## src/rtl/mac_rx_framer.sv

```systemverilog
// mac_rx_framer
//   Strips preamble/SFD from RGMII receive bytes, delays the stream by four
//   bytes so the FCS is never forwarded, checks CRC-32 and frame length,
//   and keeps saturating good/bad frame counters.
//
// Ports
//   i_clk        byte clock, rising edge
//   i_rst        synchronous active-high reset
//   i_rx_data    received byte
//   i_rx_valid   i_rx_data valid this cycle
//   i_rx_end     high while the line is idle, low throughout a frame
//   o_data       payload byte
//   o_valid      o_data valid (single-cycle pulse per byte)
//   o_last       final payload byte, qualified by o_valid
//   o_crc_err    FCS mismatch, qualified by o_valid & o_last
//   o_len_err    length out of range, qualified by o_valid & o_last
//   o_good_cnt   saturating count of error-free frames
//   o_bad_cnt    saturating count of errored/dropped frames

module mac_rx_framer #(
  parameter int unsigned P_MIN_LEN = 64,
  parameter int unsigned P_MAX_LEN = 1518
) (
  input  logic        i_clk,
  input  logic        i_rst,
  input  logic [7:0]  i_rx_data,
  input  logic        i_rx_valid,
  input  logic        i_rx_end,
  output logic [7:0]  o_data,
  output logic        o_valid,
  output logic        o_last,
  output logic        o_crc_err,
  output logic        o_len_err,
  output logic [15:0] o_good_cnt,
  output logic [15:0] o_bad_cnt
);

  localparam logic [31:0] CRC_INIT    = '1;
  localparam logic [31:0] CRC_POLY    = 32'hEDB88320;
  localparam logic [31:0] CRC_RESIDUE = 32'hC704DD7B;
  localparam logic [10:0] LEN_SAT     = '1;

  typedef enum logic [1:0] {
    IDLE,
    PREAMBLE,
    DATA,
    DROP
  } state_t;

  state_t state, state_nxt;

  logic        armed;
  logic        accept;

  logic [31:0] crc, crc_nxt;
  logic [10:0] len, len_nxt;
  logic [31:0] win, win_nxt;          // win[31:24] is the oldest byte
  logic [2:0]  win_cnt, win_cnt_nxt;
  logic [7:0]  hold, hold_nxt;
  logic        hold_full, hold_full_nxt;

  logic [7:0]  data_nxt;
  logic        valid_nxt, last_nxt, crc_err_nxt, len_err_nxt;
  logic [15:0] good_nxt, bad_nxt;

  logic [31:0] crc_rev;
  logic        crc_bad, len_bad;

  function automatic logic [31:0] crc32_byte(input logic [31:0] crc_in,
                                             input logic [7:0]  d);
    logic [31:0] c;
    c = crc_in ^ {24'd0, d};
    for (int unsigned i = 0; i < 8; i++) begin
      c = c[0] ? ((c >> 1) ^ CRC_POLY) : (c >> 1);
    end
    return c;
  endfunction

  function automatic logic [15:0] sat_inc(input logic [15:0] v);
    return (v == '1) ? v : v + 16'd1;
  endfunction

  assign accept = i_rx_valid & ~i_rx_end;

  // The register runs LSB-first; the residue constant is written MSB-first,
  // so compare against the bit-reversed register.
  assign crc_rev = {<<{crc}};
  assign crc_bad = (crc_rev != CRC_RESIDUE);
  assign len_bad = (32'(len) < P_MIN_LEN) || (32'(len) > P_MAX_LEN);

  // State register
  always_ff @(posedge i_clk) begin
    if (i_rst) begin
      state <= IDLE;
    end else begin
      state <= state_nxt;
    end
  end

  // Next-state logic
  always_comb begin
    state_nxt = state;
    unique case (state)
      IDLE: begin
        // Until idle has been seen once, bytes belong to a frame that was
        // already in flight when reset released.
        if (armed && accept) begin
          if (i_rx_data == 8'h55)      state_nxt = PREAMBLE;
          else if (i_rx_data == 8'hD5) state_nxt = DATA;
          else                         state_nxt = DROP;
        end
      end
      PREAMBLE: begin
        if (i_rx_end) begin
          state_nxt = IDLE;
        end else if (accept) begin
          if (i_rx_data == 8'hD5)      state_nxt = DATA;
          else if (i_rx_data != 8'h55) state_nxt = DROP;
        end
      end
      DATA: begin
        if (i_rx_end) state_nxt = IDLE;
      end
      DROP: begin
        if (i_rx_end) state_nxt = IDLE;
      end
      default: state_nxt = IDLE;
    endcase
  end

  // Output / datapath next-value logic
  always_comb begin
    crc_nxt       = crc;
    len_nxt       = len;
    win_nxt       = win;
    win_cnt_nxt   = win_cnt;
    hold_nxt      = hold;
    hold_full_nxt = hold_full;
    data_nxt      = o_data;
    valid_nxt     = 1'b0;
    last_nxt      = 1'b0;
    crc_err_nxt   = 1'b0;
    len_err_nxt   = 1'b0;
    good_nxt      = o_good_cnt;
    bad_nxt       = o_bad_cnt;

    if (state != DATA && state_nxt == DATA) begin
      crc_nxt       = CRC_INIT;
      len_nxt       = '0;
      win_cnt_nxt   = '0;
      hold_full_nxt = 1'b0;
    end

    unique case (state)
      DATA: begin
        if (i_rx_end) begin
          hold_full_nxt = 1'b0;
          if (hold_full) begin
            data_nxt    = hold;
            valid_nxt   = 1'b1;
            last_nxt    = 1'b1;
            crc_err_nxt = crc_bad;
            len_err_nxt = len_bad;
            if (crc_bad || len_bad) bad_nxt  = sat_inc(o_bad_cnt);
            else                    good_nxt = sat_inc(o_good_cnt);
          end else begin
            bad_nxt = sat_inc(o_bad_cnt);
          end
        end else if (accept) begin
          crc_nxt = crc32_byte(crc, i_rx_data);
          len_nxt = (len == LEN_SAT) ? len : len + 11'd1;
          win_nxt = {win[23:0], i_rx_data};
          if (win_cnt == 3'd4) begin
            // Window full: oldest byte moves to hold; the byte it displaces
            // is now known not to be FCS and goes out.
            if (hold_full) begin
              data_nxt  = hold;
              valid_nxt = 1'b1;
            end
            hold_nxt      = win[31:24];
            hold_full_nxt = 1'b1;
          end else begin
            win_cnt_nxt = win_cnt + 3'd1;
          end
        end
      end
      DROP: begin
        if (i_rx_end) bad_nxt = sat_inc(o_bad_cnt);
      end
      default: ;
    endcase
  end

  // Datapath and output registers
  always_ff @(posedge i_clk) begin
    if (i_rst) begin
      armed      <= 1'b0;
      crc        <= '0;
      len        <= '0;
      win        <= '0;
      win_cnt    <= '0;
      hold       <= '0;
      hold_full  <= 1'b0;
      o_data     <= '0;
      o_valid    <= 1'b0;
      o_last     <= 1'b0;
      o_crc_err  <= 1'b0;
      o_len_err  <= 1'b0;
      o_good_cnt <= '0;
      o_bad_cnt  <= '0;
    end else begin
      if (i_rx_end) armed <= 1'b1;
      crc        <= crc_nxt;
      len        <= len_nxt;
      win        <= win_nxt;
      win_cnt    <= win_cnt_nxt;
      hold       <= hold_nxt;
      hold_full  <= hold_full_nxt;
      o_data     <= data_nxt;
      o_valid    <= valid_nxt;
      o_last     <= last_nxt;
      o_crc_err  <= crc_err_nxt;
      o_len_err  <= len_err_nxt;
      o_good_cnt <= good_nxt;
      o_bad_cnt  <= bad_nxt;
    end
  end

endmodule

```

## config.mk

```make
export PLATFORM = asap7
export DESIGN_NAME = mac_rx_framer
export DESIGN_NICKNAME = d
export VERILOG_FILES = /design/src/rtl/mac_rx_framer.sv
export SDC_FILE = /design/constraint.sdc
export NUM_CORES = 1
export LEC_CHECK = 0
export ABC_CLOCK_PERIOD_IN_PS = 450
export BUFFER_PORTS_ARGS = -buffer_cell BUFx2_ASAP7_75t_R
export CORE_AREA = 0.8 0.8 13.9 14.1
export CORNER = TC
export DETAILED_ROUTE_END_ITERATION = 10
export DIE_AREA = 0 0 14.7 14.9
export HOLD_SLACK_MARGIN = 8.0
export PLACE_DENSITY = 0.89
export SKIP_CTS_REPAIR_TIMING = 1
export SLEW_MARGIN = 30
export SYNTH_ARGS = -nofsm -noshare
export SYNTH_HDL_FRONTEND = slang
export SYNTH_SLANG_ARGS = --single-unit
```

## constraint.sdc

```tcl
# times in ps, capacitances in fF
create_clock -name i_clk -period 450 [get_ports i_clk]
set_clock_uncertainty 10 [all_clocks]
set_input_delay 45 -clock i_clk [delete_from_list [all_inputs] [get_ports i_clk]]
set_output_delay 45 -clock i_clk [all_outputs]
set_load 5 [all_outputs]
```

Yosys cells after proc, flatten, opt, wreduce, memory -nomap -nowiden
Cells that the tools add are included.

word-level totals
  register bits = 134

operators by class
  add/subtract/negate cells = 4
  magnitude comparators = 2
  eq/ne operators = 17
  mux-type cells = 50
  bitwise logic cells = 15
  reduce and logical (&&, ||, !) cells = 17

operators with widths
  operator                 count
  $mux W32                 12
  $not A13 Y14             8
  $mux W16                 5
  $mux W11                 5
  $add A16 B1 Y16 const B  2
  $eq A16 B16 Y1 const B   2
  $mux W8                  4
  $ne A32 B32 Y1 const B   1
  $pmux W16 S2             1
  $xor A32 B8 Y32          1
  $mux W3                  5
  $mux W2                  7
  $add A11 B1 Y11 const B  1
  $eq A11 B11 Y1 const B   1
  $gt A11 B11 Y1 const B   1
  $lt A11 B7 Y1 const B    1
  $mux W1                  10
  $eq A8 B7 Y1 const B     1
  $eq A8 B8 Y1 const B     1
  $ne A8 B7 Y1 const B     1
  $reduce_and A4 Y1        2
  $eq A2 B2 Y1 const B     3
  $ne A2 B2 Y1 const B     3
  $pmux W2 S3              1
  16 further kinds         26

Logic depth before layout (Yosys ltp)
Gate-level depths: netlist of run 1.

  depth after elaboration = 20
  gate-level depth with buffers = 9
  mapped depth without buffers = 7

Least setup slack after synthesis of run 1
Ideal clock, no wire load.

  kind = register to register
  start point = register crc[8]
  end point = register o_good_cnt[14]
  setup time = 5.1 ps
  data arrival time = 316.6 ps
  data required time = 434.9 ps
  slack = 118.3 ps
  cell stages (with the launch flop) = 9
  buffers on the path = 1
  period minus slack after synthesis = 331.7 ps
  cell sequence = DFFHQNx1 AND4x1 AND5x2 NAND2x1 OR5x1 BUFx6f OR3x1 OR4x1 AND3x2

between the ends
  longest elaborated chain between the ends = 4

RTL lines
  item                                line  text
  start, declared                     55    logic [31:0] crc, crc_nxt;
  start signal, assigned              213   crc <= crc_nxt;
  $ne A32 B32 Y1                      88    assign crc_bad = (crc_rev != CRC_RESIDUE);
  $logic_or A1 B1 Y1                  164   if (crc_bad || len_bad) bad_nxt = sat_inc(o_bad_cnt);
  $not A1 Y1 (no source line)         -
  $reduce_and A5 Y1 (no source line)  -
  end signal, assigned                224   o_good_cnt <= good_nxt;
  end, declared                       34    output logic [15:0] o_good_cnt,

No other way between the ends.
A chain may end at the register's enable or synchronous reset.

Final worst setup path of run 1
  start point = register crc[15]
  end point = register o_good_cnt[12]

The elaborated chain is that of the path after synthesis.

==> flow_summary.json, run 1 <==
{
  "status": "finished, final reports clean",
  "grt_usage_pct": 9.183,
  "synth_area_um2": 97.35,
  "dp_slack_ps": 71.34,
  "antenna_left": 0,
  "leakage_uw": 0.1007,
  "worstPathRequired_ps": 505,
  "cp-start-kind": "flip-flop",
  "ff_latch_area_um2": 39.07,
  "holdCritStartpoint": "i_rx_data[1]",
  "grt_util_m3_pct": 19.40,
  "yosysWarningCount": 1,
  "reg2reg_depth": 7,
  "async_flop_share_pct": 0,
  "hold_class": "input port to flip-flop",
  "dp.cells": 855,
  "grt_pass1_wl_um": 2608,
  "area_growth_pct": 12.19,
  "dp_hpwl_um": 1094,
  "end_kind": "flip-flop",
  "drcViolationCount": 0,
  "hold-path-cell-count": 3,
  "r2r_start": "crc[15]",
  "cp_max_fo": 12,
  "multi_input_area_um2": 49.72,
  "clock_path_buffers": 2,
  "wirelength_um": 1611,
  "coreArea_um2": 172.9,
  "die_w_um": 14.70,
  "initial_utilization_pct": 56.31,
  "pwr_density_cell_nw_per_um2": 8608,
  "clk_latency_ps": 85,
  "grtUsagem4_pct": 2.638,
  "fillCellCount": 792,
  "place_congestion": 0.5571,
  "via_per_inst": 7.087,
  "fin_crit_sh_pct": 86.47,
  "htreeDepth": 4,
  "min_period_ps": 389.1,
  "synth.avg_cell_area_um2": 0.1326,
  "syn_inst": 734,
  "critPathKind": "flip-flop to flip-flop",
  "fmax_mhz": 2570,
  "ys_ff_latch": 134,
  "grt_max_degree": 101,
  "ir_worst_vdd_mv": 3.052,
  "final_nets": 798,
  "syn_nets": 746,
  "overflow": 0,
  "min_to": "win[1]",
  "yosysSeqAreaShare_pct": 40.14,
  "ys_types": 35,
  "arrival_ps": 444,
  "dieHeight_um": 14.90,
  "diodes": 0,
  "numPortBuffers": 55,
  "finalHoldViolations": 0,
  "setup_tns_ps": 0,
  "synth_common_cells": "DFFHQNx1 (134), INVx1 (132), NAND2x1 (66)",
  "drtIter0Drc": 307,
  "yosysTopAreaCell": "DFFHQNx1",
  "vias": 6357,
  "path_clk_slew_ps": 16,
  "synth_most_common_cell": "DFFHQNx1",
  "finalNonFillerCells": 897,
  "m2_usage_pct": 19.60,
  "setup_slack_ps": 60.90,
  "cts_tree": "built",
  "drv_slew": 0,
  "top_usage_layer": "M2",
  "grt_pass1_vias": 5805,
  "pin_count": 56,
  "placementRows": 49,
  "post_drt_wl_per_cell_um": 1.796,
  "relSlewSlack_pct": 38.93,
  "synthFlopType": "DFFHQNx1",
  "reg2reg_slack_ps": 61,
  "drv_cap": 0,
  "rsz0062_at_grt": "false",
  "dieArea_um2": 219.0,
  "reg2reg_to": "o_good_cnt[12]",
  "drive_gt1_share_pct": 36.30,
  "synth_top_cell_area_share_pct": 40.14,
  "tightest_slew_ps": 195.4,
  "final_util_pct": 63.17,
  "first_pass_iters": 4,
  "numCtsBuffers": 17,
  "synthTopCellsByArea": "DFFHQNx1 (40%), XNOR2x2 (11%), OA211x2 (7.5%), INVx1 (5.9%), NAND2x1 (5.9%)",
  "cts_root_buf": "BUFx4",
  "cts_sinks": 134,
  "setup_viol": 0
}
final cells by class:
| class | instances | share of cell area [%] |
|---|---|---|
| well taps | 98 | 2.616 |
| multi-input cells | 431 | 45.52 |
| clock inverters | 12 | 1.882 |
| repair buffers | 69 | 4.766 |
| inverters | 133 | 5.366 |
| flip-flops and latches | 134 | 35.78 |
| clock buffers | 20 | 4.072 |
through the flow:
step | total power (µW) | cell area, µm² | hold WS (ps)
floorplan | 546.2 | 97.35 | 44.75
global placement | 558.8 | 102.0 | 46.35
detailed placement | 560.4 | 102.0 | 46.75
CTS | 940.2 | 108.5 | -11.41
global route | 960.7 | 109.2 | 8.447
finish | 940.1 | 109.2 | 13.18
where the power goes:
part           leakage, µW  internal [µW]  switching, µW  total (µW)
Clock              0.00829            225            163         388
Sequential          0.0295            367           8.06         375
Combinational       0.0630            109           68.1         177
metal layers:
metal  share of wire (%)  wire length, µm  up-vias
M1                     -                -     2561
M5                   2.9               47        0
M7                     0                0        -
M2                    36              585     3421
M6                     0                0        0
M4                   7.3              117       63
M3                    53              860      312
cells by family (layout without fill, tap and decap cells):
kind of cell	count (synthesis)	after routing	synth area share [%]
AO/OA/AOI/OAI	145	145	18.18
flip-flops	134	134	40.14
XOR/XNOR	81	81	13.34
AND/OR/NAND/NOR	205	205	19.54
buffers and inverters	169	234	8.791
critical path, cell delays in order, from the launching register on:
cell and delay (ps):
DFFHQNx1 63, AND4x1 36, AND5x2 43, NAND2x1 13
OR5x1 88, OR3x1 53, OR4x1 45, AOI221x1 17
worst max-delay path by stage:
stage,start,end,depth (start not counted)
2_1_floorplan,crc[8],o_good_cnt[14],8
3_3_place_gp,crc[8],o_good_cnt[12],7
3_5_place_dp,crc[15],o_good_cnt[12],7
4_1_cts,crc[8],o_good_cnt[12],7
5_1_grt,crc[8],o_good_cnt[12],7
6_report,crc[15],o_good_cnt[12],7
cell usage in the layout (no fill, tap or decap), types with 13 or more instances in the layout:
master,count
BUFx10,17
NOR2x1,21
AO221x1,31
AND3x1,24
XOR2x2,17
XNOR2x2,64
AO21x1,14
AND2x2,14
OR3x1,30
OAI21x1,13
BUFx2,65
DFFHQNx1,134
OA211x2,63
OR2x2,17
INVx1,131
NAND2x1,66
OR4x1,17
flip-flops by register name, indices dropped and copies added (netlist names):
| name | count |
|---|---|
| hold_full | 1 |
| win | 32 |
| hold | 8 |
| o_last | 1 |
| armed | 1 |
| o_valid | 1 |
| o_good_cnt | 16 |
| len | 11 |
| o_bad_cnt | 16 |
| o_crc_err | 1 |
| crc | 32 |
| win_cnt | 3 |
| o_len_err | 1 |
| o_data | 8 |
| state | 2 |
Power figures use the tool's default switching activity.
==> run 2: changes to the inputs <==
CORE_AREA = 0.8 0.8 10.1 19.5   (was 0.8 0.8 13.9 14.1)
DIE_AREA = 0 0 10.9 20.3   (was 0 0 14.7 14.9)
==> flow_summary.json, run 2 (synthesis gave the netlist of run 1 again) <==
{
  "antenna_left": 0,
  "clock_path_buffers": 2,
  "placementRows": 69,
  "leakage_uw": 0.1000,
  "top_regs": "crc: 32 flops, win: 32 flops",
  "wl_m4_um": 116,
  "grt_max_degree": 101,
  "fin_total_pwr_uw": 930.2,
  "cp_max_fo": 12,
  "min_period_ps": 388.9,
  "arrival_ps": 444,
  "die_w_um": 10.90,
  "wl_m3_um": 878,
  "post_drt_wl_per_cell_um": 1.738,
  "finalHoldViolations": 0,
  "finalNonFillerCells": 930,
  "initial_utilization_pct": 56.26,
  "hold_class": "input port to flip-flop",
  "drv_slew": 0,
  "path_clk_slew_ps": 17,
  "fmax_mhz": 2571,
  "dieHeight_um": 20.30,
  "cts_sinks": 134,
  "coreArea_um2": 173.0,
  "drv_cap": 0,
  "placed_cell_area_um2": 103.0,
  "reg2reg_depth": 7,
  "reg2reg_slack_ps": 61,
  "dp.cells": 894,
  "wirelength_um": 1616,
  "cts_root_buf": "BUFx4",
  "first_pass_iters": 4,
  "clk_latency_ps": 86,
  "final_common_cell": "DFFHQNx1",
  "via_per_inst": 6.756,
  "vias": 6283,
  "numPortBuffers": 55,
  "end_kind": "flip-flop",
  "grt_pass1_vias": 5883,
  "area_growth_pct": 11.88,
  "final_util_pct": 62.94,
  "htreeDepth": 4,
  "drtIter0Drc": 255,
  "dp_hpwl_um": 1124,
  "setup_tns_ps": 0,
  "pin_count": 56,
  "fin_area_um2": 108.9,
  "place_congestion": 0.5773,
  "rsz0062_at_grt": "false",
  "cts_tree": "built",
  "drt-m2-wl_um": 573,
  "numCtsBuffers": 17,
  "ir_worst_vdd_mv": 5.770,
  "final_cell_mix": "DFFHQNx1 (134), INVx1 (131), NAND2x1 (66)",
  "worstPathRequired_ps": 505,
  "grt_pass1_wl_um": 2658,
  "cp-start-kind": "flip-flop",
  "drcViolationCount": 0,
  "dieArea_um2": 221.3,
  "fin_crit_sh_pct": 86.42,
  "overflow": 0,
  "critPathKind": "flip-flop to flip-flop",
  "final_nets": 793,
  "setup_viol": 0,
  "tightest_slew_ps": 191.1,
  "pwr_density_cell_nw_per_um2": 8541,
  "status": "finished, final reports clean",
  "drive_gt1_share_pct": 35.73,
  "diodes": 0,
  "hold-path-cell-count": 4,
  "relSlewSlack_pct": 40.29,
  "grt_usage_pct": 9.072
}
run 2: through the flow:
stage | setup WS (ps) | hold WS [ps]
after floorplan | 118.3 | 44.75
after global placement | 74.46 | 46.09
after detailed placement | 70.42 | 47.25
after CTS | 64.98 | -1.093
after global routing | 51.94 | 9.117
final | 61.11 | 10.51
run 2: worst paths after layout:
| kind | end | start |
|---|---|---|
| hold / removal | win[0] | i_rx_data[0] |
| setup / recovery | o_good_cnt[12] | crc[8] |
| hold reg to reg | armed | armed |
| setup reg to reg | o_good_cnt[12] | crc[8] |
run 2: where the power goes:
| group | switching [µW] | total, µW | internal (µW) |
|---|---|---|---|
| registers | 8.26 | 375 | 367 |
| clock network | 148 | 378 | 231 |
| logic | 68.1 | 176 | 108 |
run 2: critical path, cell delays in order (launching register included):
cell      delay (ps)
DFFHQNx1          62
AND4x1            35
AND5x2            43
NAND2x1           12
OR5x1             89
OR3x1             52
OR4x1             45
AOI221x1          17
run 2: cell type report:
| cell class | count | area [µm²] |
|---|---|---|
| clock buffers | 22 | 4.768 |
| clock inverters | 8 | 0.6998 |
| fillers | 768 | 64.12 |
| inverters | 133 | 5.861 |
| multi-input cells | 431 | 49.72 |
| flip-flops and latches | 134 | 39.07 |
| well taps | 138 | 4.024 |
| repair buffers | 64 | 4.768 |
run 2: per-layer routing:
layer | global-route usage [%] | vias up | part of all wire [%]
M3 | 19.91 | 327 | 54
M4 | 2.365 | 61 | 7.2
M6 | 0 | 0 | 0
M1 | - | 2549 | -
M7 | 0 | - | 0
M5 | 2.753 | 0 | 3.0
M2 | 18.77 | 3346 | 35
==> run 3: changes to the inputs <==
CORE_AREA = 1 1 12.2 23.4   (was 0.8 0.8 10.1 19.5)
DIE_AREA = 0 0 13.2 24.4   (was 0 0 10.9 20.3)
PLACE_DENSITY = 0.69   (was 0.89)
==> flow_summary.json, run 3 (synthesis gave the netlist of run 1 again) <==
{
  "cts_root_buf": "BUFx8",
  "cpPeakStageDelay_ps": 90,
  "wirelength_um": 1782,
  "cts_tree": "built",
  "dp_hpwl_um": 1282,
  "status": "finished, final reports clean",
  "hold_class": "input port to flip-flop",
  "cp.depth": 7,
  "cp.buffers_inverters": 0,
  "final_cell_mix": "DFFHQNx1 (134), INVx1 (131), NAND2x1 (66)",
  "wl_m4_um": 102,
  "dp_slack_ps": 68.20,
  "cts_sinks": 134,
  "tightest_slew_ps": 172.0,
  "hold-path-cell-count": 4,
  "path_clk_slew_ps": 12,
  "critPathKind": "flip-flop to flip-flop",
  "fin_crit_sh_pct": 87.27,
  "antenna_left": 0,
  "ir_worst_vdd_mv": 4.696,
  "grt_max_degree": 101,
  "htreeDepth": 4,
  "numPortBuffers": 55,
  "end_kind": "flip-flop",
  "grt_pass1_wl_um": 2821,
  "fmax_mhz": 2546,
  "highest_layer": "M5",
  "relSlewSlack_pct": 46.26,
  "diodes": 0,
  "pin_count": 56,
  "worstPathRequired_ps": 496,
  "cp-start-kind": "flip-flop",
  "wl_m3_um": 982,
  "reg2reg_depth": 7,
  "numCtsBuffers": 17,
  "dieHeight_um": 24.40,
  "path_cells": "AND4x1 > AND5x2 > NAND2x1 > OR5x1 > OR3x1 > OR4x1 > AOI221x1",
  "vias": 6142,
  "setup_slack_ps": 57.30,
  "grt_usage_pct": 6.957,
  "place_congestion": 0.5491,
  "final_common_cell": "DFFHQNx1",
  "initial_utilization_pct": 39.53,
  "path_delay_family": "simple AND/OR/NAND/NOR gates",
  "drcViolationCount": 0,
  "top_regs": "crc: 32 flops, win: 32 flops",
  "coreArea_um2": 246.3,
  "drive_gt1_share_pct": 35.32,
  "min_period_ps": 392.7,
  "post_drt_wl_per_cell_um": 1.874,
  "setup_viol": 0,
  "cp_max_fo": 12,
  "clock_path_buffers": 2,
  "final_nets": 788,
  "rsz0062_at_grt": "false",
  "clk_latency_ps": 80,
  "leakage_uw": 0.1043,
  "grt_pass1_vias": 5764,
  "first_pass_iters": 4,
  "overflow": 0,
  "setup_tns_ps": 0,
  "arrival_ps": 438,
  "finalHoldViolations": 0,
  "area_growth_pct": 15.02,
  "pwr_density_cell_nw_per_um2": 9728,
  "placementRows": 82,
  "die_w_um": 13.20,
  "via_per_inst": 6.458,
  "drv_slew": 0,
  "dieArea_um2": 322.1,
  "drt-m2-wl_um": 633,
  "drtIter0Drc": 210,
  "drv_cap": 0,
  "cpMaxStageDelayCell": "OR5x1"
}
-- run 3: cell types whose count changed in the layout (fill, tap and decap cells not counted) --
cell	previous run	this run
BUFx24	2	3
INVx5	4	1
INVx3	5	1
BUFx10	18	4
BUFx3	2	1
BUFx8	0	1
BUFx4f	1	4
BUFx2	61	57
BUFx16f	0	16
BUFx6f	1	2
BUFx4	1	0
-- run 3: layer usage --
layer,global-route usage [%],vias to the layer above
M1,-,2539
M2,13.00,3336
M3,15.65,219
M7,0,-
M5,2.863,0
M4,2.154,48
M6,0,0
-- run 3: through the flow --
stage | instance area, µm² | cells | hold WS, ps | power, µW | utilization, %
after floorplan | 97.35 | 734 | 44.75 | 546.2 | -
after global placement | 103.8 | 920 | 46.28 | 563.5 | 42.16
after detailed placement | 103.8 | 920 | 46.66 | 563.8 | 42.16
after CTS | 111.9 | 950 | 8.789 | 1094 | 45.44
after global routing | 112.0 | 951 | 11.31 | 1114 | 45.47
final | 112.0 | 951 | 14.21 | 1089 | 45.47
-- run 3: power by group --
group	internal, µW	leakage (µW)	switching (µW)
logic	108	0.0623	69.8
clock network	373	0.0125	161
registers	369	0.0295	8.16
total	850	0.104	239
-- run 3: area by class of cell --
cell class                      count  area, µm²
Timing Repair Buffer               59      4.461
Fill cell                        1220      134.3
Inverter                          133      5.861
Clock buffer                       29      7.975
Clock inverter                      1     0.1021
Sequential cell                   134      39.07
Multi-Input combinational cell    431      49.72
Tap cell                          164      4.782
-- run 3: worst paths after layout --
path	to	startpoint	slack (ps)
max	o_good_cnt[12]	crc[9]	57
min	win[4]	i_rx_data[4]	14
max reg2reg	o_good_cnt[12]	crc[9]	57
min reg2reg	o_bad_cnt[15]	o_bad_cnt[15]	47
-- run 3: tightest hold or removal path, delay by kind of cell --
| kind | cells | cell delay [ps] |
|---|---|---|
| buffers and inverters | 2 | 28 |
| and+or+nand+nor | 1 | 9 |
| AOI/OAI and AO/OA | 1 | 32 |
